$ cat config.mk
export PLATFORM = asap7
export DESIGN_NAME = alu_pipe
export DESIGN_NICKNAME = d
export VERILOG_FILES = /design/src/rtl/alu_pkg.sv /design/src/rtl/alu_mul_seq.sv /design/src/rtl/alu_pipe.sv
export SDC_FILE = /design/constraint.sdc
export NUM_CORES = 1
export LEC_CHECK = 0
export ABC_CLOCK_PERIOD_IN_PS = 650
export BUFFER_PORTS_ARGS = -buffer_cell BUFx2_ASAP7_75t_R
export CORE_UTILIZATION = 31
export CORNER = BC
export CTS_CLUSTER_SIZE = 30
export DETAILED_ROUTE_END_ITERATION = 16
export GPL_TIMING_DRIVEN = 0
export RECOVER_POWER = 50
export REMOVE_ABC_BUFFERS = 1
export SETUP_SLACK_MARGIN = 50.0
export SLEW_MARGIN = 15
export SYNTH_ARGS = -nofsm -noshare
export SYNTH_HDL_FRONTEND = slang
export SYNTH_SLANG_ARGS = --single-unit
$ cat constraint.sdc
# times in ps, capacitances in fF
create_clock -name clk -period 650 [get_ports clk]
set_input_delay 130 -clock clk [delete_from_list [all_inputs] [get_ports clk]]
set_output_delay 130 -clock clk [all_outputs]
set_load 10 [all_outputs]
$ cat src/rtl/alu_pkg.sv
// Shared types for the registered ALU: opcode encoding, flag bundle and control FSM states.
package alu_pkg;

    typedef enum logic [3:0] {
        OP_ADD  = 4'd0,
        OP_SUB  = 4'd1,
        OP_INC  = 4'd2,
        OP_DEC  = 4'd3,
        OP_MOV  = 4'd4,
        OP_SHL1 = 4'd5,
        OP_SIMD = 4'd6,
        OP_AND  = 4'd7,
        OP_OR   = 4'd8,
        OP_XOR  = 4'd9,
        OP_NOT  = 4'd10,
        OP_NEG  = 4'd11,
        OP_SHL  = 4'd12,
        OP_SHR  = 4'd13,
        OP_MUL  = 4'd14,
        OP_ILL  = 4'd15
    } alu_op_e;

    typedef struct packed {
        logic cf;
        logic of;
        logic zf;
        logic sf;
        logic ef;
    } alu_flags_t;

    typedef enum logic {
        S_IDLE = 1'b0,
        S_MUL  = 1'b1
    } alu_state_e;

endpackage

$ cat src/rtl/alu_mul_seq.sv
// Sequential shift-add unsigned multiplier, one multiplier bit per cycle for WIDTH cycles.
// done flags the final iteration; product then shows the value being committed on that edge.
module alu_mul_seq #(
    parameter int WIDTH = 32
) (
    input  logic                 clk,
    input  logic                 rst,
    input  logic                 start,
    input  logic [WIDTH-1:0]     A,
    input  logic [WIDTH-1:0]     B,
    output logic                 done,
    output logic [2*WIDTH-1:0]   product
);

    localparam int CNT_W = $clog2(WIDTH);

    logic                 running;
    logic [CNT_W-1:0]     cnt;
    logic [2*WIDTH-1:0]   mcand;
    logic [2*WIDTH-1:0]   acc;
    logic [2*WIDTH-1:0]   acc_next;
    logic [WIDTH-1:0]     mplier;

    assign acc_next = mplier[0] ? (acc + mcand) : acc;
    assign done     = running && (cnt == CNT_W'(WIDTH - 1));
    assign product  = acc_next;

    always_ff @(posedge clk) begin
        if (rst) begin
            running <= 1'b0;
            cnt     <= '0;
            acc     <= '0;
            mcand   <= '0;
            mplier  <= '0;
        end else if (start) begin
            running <= 1'b1;
            cnt     <= '0;
            acc     <= '0;
            mcand   <= {{WIDTH{1'b0}}, A};
            mplier  <= B;
        end else if (running) begin
            acc     <= acc_next;
            mcand   <= mcand << 1;
            mplier  <= mplier >> 1;
            cnt     <= cnt + CNT_W'(1);
            if (done) begin
                running <= 1'b0;
            end
        end
    end

endmodule

$ cat src/rtl/alu_pipe.sv
// Registered ALU with valid/ready handshakes; result and flags wait in the output register until taken.
// Optional sequential multiply (op 14) is built only when ALU_PIPE_MUL_EN is defined.
module alu_pipe
    import alu_pkg::*;
#(
    parameter int WIDTH  = 32,
    parameter int LANE_W = 8
) (
    input  logic             clk,
    input  logic             rst,
    input  logic             in_valid,
    output logic             in_ready,
    input  logic [WIDTH-1:0] A,
    input  logic [WIDTH-1:0] B,
    input  logic [3:0]       Op_code,
    output logic             out_valid,
    input  logic             out_ready,
    output logic [WIDTH-1:0] Out,
    output logic             Cf,
    output logic             Of,
    output logic             Zf,
    output logic             Sf,
    output logic             Ef,
    output logic             busy,
    output logic             state_dbg
);

    localparam int SH_W  = $clog2(WIDTH);
    localparam int LANES = WIDTH / LANE_W;
    localparam logic [WIDTH-1:0] MIN_SIGNED = {1'b1, {(WIDTH-1){1'b0}}};
    localparam logic [WIDTH-1:0] MAX_SIGNED = ~MIN_SIGNED;

    alu_op_e          op;
    alu_state_e       state;
    logic             accept;
    logic [WIDTH-1:0] res;
    alu_flags_t       res_flags;
    logic [WIDTH-1:0] out_q;
    alu_flags_t       flags_q;
    logic             mul_start;
    logic             mul_done;
    logic [2*WIDTH-1:0] mul_product;

    // Handshake: a transfer happens on a rising edge where valid && ready on that side.
    // Inputs are taken only when idle and the output slot is empty or being drained this edge,
    // and the output holds Out/flags stable while out_valid && !out_ready.
    assign op        = alu_op_e'(Op_code);
    assign accept    = in_valid && in_ready;
    assign in_ready  = (state == S_IDLE) && (!out_valid || out_ready);
    assign busy      = (state == S_MUL);
    assign state_dbg = state;

    logic [WIDTH:0]   sum;
    logic [LANE_W:0]  lane_sum;
    logic [SH_W-1:0]  sh;
    logic             legal;

    always_comb begin
        res       = '0;
        res_flags = '0;
        sum       = '0;
        lane_sum  = '0;
        legal     = 1'b1;
        sh        = B[SH_W-1:0];
        case (op)
            OP_ADD: begin
                sum          = {1'b0, A} + {1'b0, B};
                res          = sum[WIDTH-1:0];
                res_flags.cf = sum[WIDTH];
                res_flags.of = (A[WIDTH-1] == B[WIDTH-1]) && (res[WIDTH-1] != A[WIDTH-1]);
            end
            OP_SUB: begin
                res          = A - B;
                res_flags.cf = (A < B);
                res_flags.of = (A[WIDTH-1] != B[WIDTH-1]) && (res[WIDTH-1] != A[WIDTH-1]);
            end
            OP_INC: begin
                sum          = {1'b0, A} + (WIDTH+1)'(1);
                res          = sum[WIDTH-1:0];
                res_flags.cf = sum[WIDTH];
                res_flags.of = (A == MAX_SIGNED);
            end
            OP_DEC: begin
                res          = A - WIDTH'(1);
                res_flags.cf = (A == '0);
                res_flags.of = (A == MIN_SIGNED);
            end
            OP_MOV:  res = A;
            OP_SHL1: begin
                res          = {A[WIDTH-2:0], 1'b0};
                res_flags.cf = A[WIDTH-1];
            end
            OP_SIMD: begin
                // The last lane summed is the top lane, so its carry is the one left for Cf.
                for (int l = 0; l < LANES; l++) begin
                    lane_sum = {1'b0, A[l*LANE_W +: LANE_W]} + {1'b0, B[l*LANE_W +: LANE_W]};
                    res[l*LANE_W +: LANE_W] = lane_sum[LANE_W-1:0];
                end
                res_flags.cf = lane_sum[LANE_W];
            end
            OP_AND:  res = A & B;
            OP_OR:   res = A | B;
            OP_XOR:  res = A ^ B;
            OP_NOT:  res = ~A;
            OP_NEG: begin
                res          = ~A + WIDTH'(1);
                res_flags.cf = (A == '0);
                res_flags.of = (A == MIN_SIGNED);
            end
            OP_SHL: begin
                res          = A << sh;
                res_flags.cf = (sh != '0) && A[SH_W'(WIDTH - int'(sh))];
            end
            OP_SHR: begin
                res          = A >> sh;
                res_flags.cf = (sh != '0) && A[sh - SH_W'(1)];
            end
            default: begin
                legal        = 1'b0;
                res_flags.ef = 1'b1;
            end
        endcase
        if (legal) begin
            res_flags.zf = (res == '0);
            res_flags.sf = res[WIDTH-1];
        end
    end

`ifdef ALU_PIPE_MUL_EN
    alu_state_e state_next;

    assign mul_start = accept && (op == OP_MUL);

    alu_mul_seq #(.WIDTH(WIDTH)) u_mul (
        .clk     (clk),
        .rst     (rst),
        .start   (mul_start),
        .A       (A),
        .B       (B),
        .done    (mul_done),
        .product (mul_product)
    );

    always_ff @(posedge clk) begin
        if (rst) begin
            state <= S_IDLE;
        end else begin
            state <= state_next;
        end
    end

    always_comb begin
        state_next = state;
        case (state)
            S_IDLE: if (mul_start) state_next = S_MUL;
            S_MUL:  if (mul_done)  state_next = S_IDLE;
        endcase
    end
`else
    assign state       = S_IDLE;
    assign mul_start   = 1'b0;
    assign mul_done    = 1'b0;
    assign mul_product = '0;
`endif

    always_ff @(posedge clk) begin
        if (rst) begin
            out_valid <= 1'b0;
            out_q     <= '0;
            flags_q   <= '0;
        end else if (accept && !mul_start) begin
            out_valid <= 1'b1;
            out_q     <= res;
            flags_q   <= res_flags;
        end else if (mul_done) begin
            out_valid  <= 1'b1;
            out_q      <= mul_product[WIDTH-1:0];
            flags_q.cf <= |mul_product[2*WIDTH-1:WIDTH];
            flags_q.of <= |mul_product[2*WIDTH-1:WIDTH];
            flags_q.zf <= (mul_product[WIDTH-1:0] == '0);
            flags_q.sf <= mul_product[WIDTH-1];
            flags_q.ef <= 1'b0;
        end else if (out_ready) begin
            out_valid <= 1'b0;
        end
    end

    assign Out = out_q;
    assign Cf  = flags_q.cf;
    assign Of  = flags_q.of;
    assign Zf  = flags_q.zf;
    assign Sf  = flags_q.sf;
    assign Ef  = flags_q.ef;

endmodule

==> results.json, run 1 <==
{
  "finalHoldViolations": 0,
  "core_sq_um": 795,
  "p_sw_share_pct": 49.3,
  "fin_crit_sh_pct": 90.7,
  "synth_top_flop_cell": "DFFHQNx1",
  "leakagePower_nw": 168,
  "crit_start": "B[3]",
  "crit_top_cell": "AND5x1",
  "place_ws_ps": -20.2,
  "maxCapViolations": 0,
  "critPathKind": "input pin to flip-flop",
  "max_freq_ghz": 1.70,
  "cts.path.max_buffers": 2,
  "tightest_slew_ps": 260,
  "arrival_ps": 621,
  "synth_area_sq_um": 249,
  "finalPower_mw": 0.830,
  "port_buffers": 110,
  "startpoint_type": "input pin",
  "worstPathRequired_ps": 681,
  "fin_ws_ps": 60.4,
  "hold_path_class": "flip-flop to flip-flop",
  "cp-end-kind": "flip-flop",
  "htreeDepth": 2,
  "clk_latency_ps": 39,
  "rsz0062_at_grt": "no",
  "synth_cells": 2285,
  "tns_ps": 0,
  "setup_viol": 0,
  "post-route-min-period_ps": 590,
  "ys_async_sr_fraction_pct": 0,
  "switchingPower_mw": 0.409,
  "overflow": 0,
  "syn_area_per_cell_sq_um": 0.109,
  "grt_pass1_vias": 20700,
  "die_x_um": 30.4,
  "drt_first_pass_iters": 5,
  "p_int_mw": 0.421,
  "cts.sinks": 37,
  "area_delta_synth_final_pct": 0.736,
  "place_area_sq_um": 249,
  "die-height_um": 30.4,
  "vdd.ir_drop.worst_mv": 1.23,
  "drc": 0,
  "cts-buffers-inserted": 5,
  "stdcell_count": 2443,
  "postCtsSetupBuffers": 0,
  "p_comb_share_pct": 79.4,
  "vias": 25000,
  "p_clk_share_pct": 8.7,
  "status": "complete, no violations",
  "crit_chain": "BUFx2 -> INVx4 -> NAND2x1 -> OR4x1 -> OA211x2 -> AND5x1 -> AND4x1 -> AND5x1 -> AND5x1 -> AND5x1 -> AND4x1 -> AO31x2",
  "cp_max_fo": 61,
  "tritoncts": "built",
  "first_iter_violations": 1022,
  "fin_area_sq_um": 251,
  "powerDensity_nw_per_um2": 3300,
  "cts-root-buf": "BUFx8",
  "rows": 104,
  "yosysUniqueCellTypes": 50,
  "ys_warn_count": 1,
  "dp_hpwl_um": 7520,
  "grt_max_degree": 73,
  "diodes": 0,
  "drive_gt1_share_pct": 42.3,
  "drt-wirelength-per-cell_um": 3.93,
  "finalClockSkew_ps": 3.06,
  "hold_buffers": 0,
  "critPathSlowestCell": "NAND2x1",
  "dp_cells": 2433,
  "seq_power_share_pct": 11.9,
  "wl_um": 9590,
  "io_pins": 113,
  "relSlewSlack_pct": 18.8,
  "min-delay-start": "Out[0]$_SDFFE_PP0P_",
  "seq_area_frac_synth_pct": 4.32,
  "gp_congestion": 0.678,
  "clkTransAtPathRegs_ps": 13,
  "nets": 2257,
  "die_area_sq_um": 922,
  "postRouteAntennaNets": 0,
  "track_usage_pct": 11.8,
  "synth-seq-cells": 37,
  "final_util_pct": 31.6,
  "reg2reg_from": "out_valid$_SDFFE_PP0P_",
  "grt_pass1_wl_um": 13300,
  "holdWs_ps": 41.6,
  "critical-path-max-stage-delay_ps": 75,
  "slew_violations": 0,
  "viasPerCell": 10.3,
  "initial_core_util_pct": 31.4
}
sequential cells by signal, summed over array words and instances (netlist names):
signal,flops
Cf,1
Of,1
out_valid,1
Ef,1
Zf,1
Out,32
cells in the final DEF, fill, tap and decap left out, types with 6 or more instances in the layout:
cell,n
AND2x2,155
AND3x1,101
AND4x1,63
AND5x1,27
AO211x2,11
AO21x1,187
AO221x1,41
AO222x2,9
AO22x1,33
AO31x2,9
AO32x1,42
AOI211x1,49
AOI21x1,48
AOI221x1,24
AOI22x1,20
BUFx16f,7
BUFx2,109
DFFHQNx1,37
INVx1,121
MAJx2,47
NAND2x1,164
NAND3x1,12
NOR2x1,79
NOR3x1,13
OA211x2,164
OA21x2,111
OA222x2,8
OA22x2,15
OA31x2,13
OA33x2,11
OAI21x1,39
OAI22x1,6
OR2x2,69
OR3x1,89
OR4x1,46
OR5x1,11
XNOR2x2,111
XOR2x2,40
cell families after synthesis:
kind of cell	count (synthesis)	share of synthesized area (%)
AOI/OAI and AO/OA	846	42.1
and+or+nand+nor	838	31.5
buffers and inverters	360	9.47
xor gates and xnor gates	152	9.78
adders and majority gates	51	2.80
DFF	37	4.32
other	1	0.0175
path summary, 6_finish.rpt:
kind                              end  slack (ps)  cells past startpoint
setup / recovery      Zf$_SDFFE_PP0P_          60                     12
hold / removal    Out[0]$_SDFFE_PP0P_          42                      1
setup reg to reg      Zf$_SDFFE_PP0P_         291                      8
hold reg to reg   Out[0]$_SDFFE_PP0P_          42                      1
per-layer routing:
metal / up-vias / part of all wire (%) / wire, um / GRT usage (%)
M6: 4 / 0.22 / 21 / 0.0604
M3: 2842 / 45 / 4350 / 22.7
M1: 8357 / - / - / -
M7: - / 0.14 / 13 / 0.150
M4: 327 / 17 / 1600 / 4.31
M5: 20 / 5.2 / 503 / 3.76
M2: 13500 / 32 / 3100 / 26.5
cell usage after synthesis (24+ instances only):
cell type	instances	area share [%]
DFFHQNx1	37	4.3
AOI21x1	48	2.2
AO32x1	42	2.0
NOR2x1	80	2.8
AO21x1	187	6.6
OR3x1	89	3.1
OA21x2	111	4.5
NAND2x1	164	5.8
XOR2x2	40	2.6
AND3x1	101	3.5
AND2x2	155	5.4
OR2x2	69	2.4
BUFx3	37	1.3
AO221x1	41	2.4
MAJx2	47	2.5
OA211x2	164	7.7
BUFx2	187	5.5
INVx1	123	2.2
OR4x1	46	1.9
OAI21x1	39	1.8
AND4x1	63	2.6
XNOR2x2	111	7.1
AOI221x1	24	2.0
AND5x1	27	1.3
AOI211x1	49	3.4
AO22x1	33	1.7
power groups by stage:
stage	combinational, mW	sequential (mW)	clock (mW)
4_1_cts	0.645	0.0989	0.0734
3_5_place_dp	0.643	0.101	0
2_1_floorplan	0.487	0.101	0
6_report	0.659	0.0988	0.0725
5_1_grt	0.671	0.0991	0.0762
3_3_place_gp	0.641	0.101	0
final cells by class:
type,instances,area [sq um]
tie,2,0.0875
sequential,37,10.8
inverter,128,5.76
multi-input combinational,1887,215
tap,261,7.61
clock inverter,3,0.262
timing repair buffer,120,10.8
clock buffer,5,0.875
fill,3760,543
worst max-delay path, delay by kind of cell:
family          cells  cell delay (ps)
compound gates      2               37
buf+inv             2              134
simple gates        8              279
repair_timing:
item	4_1_cts	5_1_grt
endpoints found under the setup margin	1	1
pin swaps	0	1
gates resized for setup	2	5
Power figures use the tool's default switching activity.
==> run 2: changes to the inputs <==
--- a/config.mk
+++ b/config.mk
@@ -7,7 +7,7 @@
 export LEC_CHECK = 0
 export ABC_CLOCK_PERIOD_IN_PS = 650
 export BUFFER_PORTS_ARGS = -buffer_cell BUFx2_ASAP7_75t_R
-export CORE_UTILIZATION = 31
+export CORE_UTILIZATION = 40
 export CORNER = BC
 export CTS_CLUSTER_SIZE = 30
 export DETAILED_ROUTE_END_ITERATION = 16
==> results.json, run 2 (synthesized netlist as in run 1, its figures left out) <==
{
  "clk_latency_ps": 37,
  "p_clk_share_pct": 12.6,
  "post-route-min-period_ps": 598,
  "cts-buffers-inserted": 5,
  "fin_ws_ps": 52.4,
  "relSlewSlack_pct": 20.4,
  "min-delay-start": "Out[27]$_SDFFE_PP0P_",
  "die-height_um": 27.0,
  "track_usage_pct": 14.6,
  "crit_chain": "BUFx2 -> INVx3 -> NAND2x1 -> OR4x1 -> OA211x2 -> AND5x1 -> AND4x1 -> AND5x1 -> AND5x1 -> AND5x1 -> AND4x1 -> AO31x2",
  "p_sw_share_pct": 47.0,
  "finalClockSkew_ps": 1.77,
  "p_int_mw": 0.458,
  "fillCellCount": 3126,
  "area_delta_synth_final_pct": -0.0874,
  "critPathSlowestCell": "NAND2x1",
  "maxCapViolations": 0,
  "nets": 2255,
  "p_comb_share_pct": 76.0,
  "drive_gt1_share_pct": 42.2,
  "clkTransAtPathRegs_ps": 12,
  "die_x_um": 27.0,
  "wl_um": 9410,
  "grt_pass1_wl_um": 13100,
  "drt-m2-wl_um": 3030,
  "cts-root-buf": "BUFx8",
  "initial_core_util_pct": 40.3,
  "tightest_slew_ps": 255,
  "first_iter_violations": 730,
  "tns_ps": 0,
  "arrival_ps": 628,
  "largest_reg_flops": 32,
  "setup_viol": 0,
  "io_pins": 113,
  "hold_buffers": 0,
  "rsz0062_at_grt": "no",
  "crit_start": "B[3]",
  "switchingPower_mw": 0.406,
  "leakagePower_nw": 168,
  "tritoncts": "built",
  "rows": 92,
  "vdd.ir_drop.worst_mv": 2.00,
  "crit_top_cell": "AND5x1",
  "grt_pass1_vias": 20200,
  "gp_congestion": 0.675,
  "dr_wl_m3_um": 4450,
  "max_freq_ghz": 1.67,
  "grt_max_degree": 79,
  "critPathKind": "input pin to flip-flop",
  "status": "complete, no violations",
  "place_ws_ps": -17.7,
  "reg2reg_from": "out_valid$_SDFFE_PP0P_",
  "port_buffers": 110,
  "finalHoldViolations": 0,
  "powerDensity_nw_per_um2": 3470,
  "dr_wl_m4_um": 1530,
  "final_common_cell": "AO21x1",
  "cp-end-kind": "flip-flop",
  "startpoint_type": "input pin",
  "cts.sinks": 37,
  "viasPerCell": 10.6,
  "fin_crit_sh_pct": 91.9,
  "htreeDepth": 2,
  "seq_power_share_pct": 11.4,
  "postRouteAntennaNets": 0,
  "drt-wirelength-per-cell_um": 3.98,
  "drt_first_pass_iters": 5,
  "die_area_sq_um": 728,
  "dp_hpwl_um": 7280,
  "fin_area_sq_um": 249,
  "overflow": 0,
  "vias": 25000,
  "cp_max_fo": 61,
  "hold_path_class": "flip-flop to flip-flop",
  "cts.path.max_buffers": 2,
  "place_area_sq_um": 247,
  "postCtsSetupBuffers": 0,
  "final_cell_mix": "AO21x1 (187), NAND2x1 (164), OA211x2 (164), AND2x2 (155), INVx1 (121)",
  "drc": 0,
  "core_sq_um": 618,
  "critical-path-max-stage-delay_ps": 84,
  "worstPathRequired_ps": 680,
  "slew_violations": 0,
  "diodes": 0
}
## run 2: changes by cell type in the layout (fill, tap and decap cells not counted)
cell,before,now
BUFx12,0,4
INVx3,4,1
BUFx6f,2,0
INVx2,4,6
BUFx12f,1,0
BUFx16f,7,6
BUFx24,0,1
INVx4,1,0
INVx6,1,0
## run 2: repair_timing
item,4_1_cts,5_1_grt
endpoints found under the hold margin,0,0
gates resized for setup,1,3
setup endpoints to repair,1,2
## run 2: cell type report
| cell class | instances | area [sq um] | area share [%] |
|---|---|---|---|
| tie cells | 2 | 0.0875 | 0.0351 |
| flip-flops and latches | 37 | 10.8 | 4.33 |
| well taps | 184 | 5.37 | 2.15 |
| inverters | 128 | 5.72 | 2.29 |
| multi-input cells | 1887 | 215 | 86.3 |
| clock buffers | 8 | 1.78 | 0.714 |
| repair buffers | 118 | 10.4 | 4.19 |
## run 2: critical path, delay by kind of cell
family	cells	cell delay, ps
compound gates	2	38
simple gates	8	291
buf+inv	2	151
## run 2: through the flow
step / utilization [%] / power (mW) / hold WS (ps) / std cells
3_5_place_dp: 39.9 / 0.743 / 40.2 / 2354
3_3_place_gp: 39.6 / 0.742 / 40.5 / 2348
2_1_floorplan: - / 0.588 / 38.8 / 2054
5_1_grt: 40.3 / 0.881 / 42.9 / 2364
4_1_cts: 40.2 / 0.852 / 41.1 / 2362
6_report: 40.3 / 0.865 / 40.8 / 2364
## run 2: metal layers
metal  global-route usage (%)  part of all wire, %  vias to the layer above
M7                     0.0306                0.011                        -
M6                      0.111                0.064                        2
M5                       3.54                  4.1                        2
M4                       4.70                   16                      334
M3                       29.5                   47                     2816
M2                       33.2                   32                    13500
M1                          -                    -                     8354
## run 2: path summary, 6_finish.rpt
check,depth (start not counted),slack (ps),end
min,1,41,Out[27]$_SDFFE_PP0P_
max,12,52,Zf$_SDFFE_PP0P_
min reg2reg,1,41,Out[27]$_SDFFE_PP0P_
max reg2reg,8,290,Zf$_SDFFE_PP0P_
## run 2: power groups by stage
stage	sequential (mW)	combinational, mW	clock [mW]
finish	0.0987	0.657	0.109
global route	0.0991	0.669	0.112
CTS	0.0988	0.643	0.110
detailed placement	0.101	0.641	0
global placement	0.101	0.641	0
floorplan	0.101	0.487	0
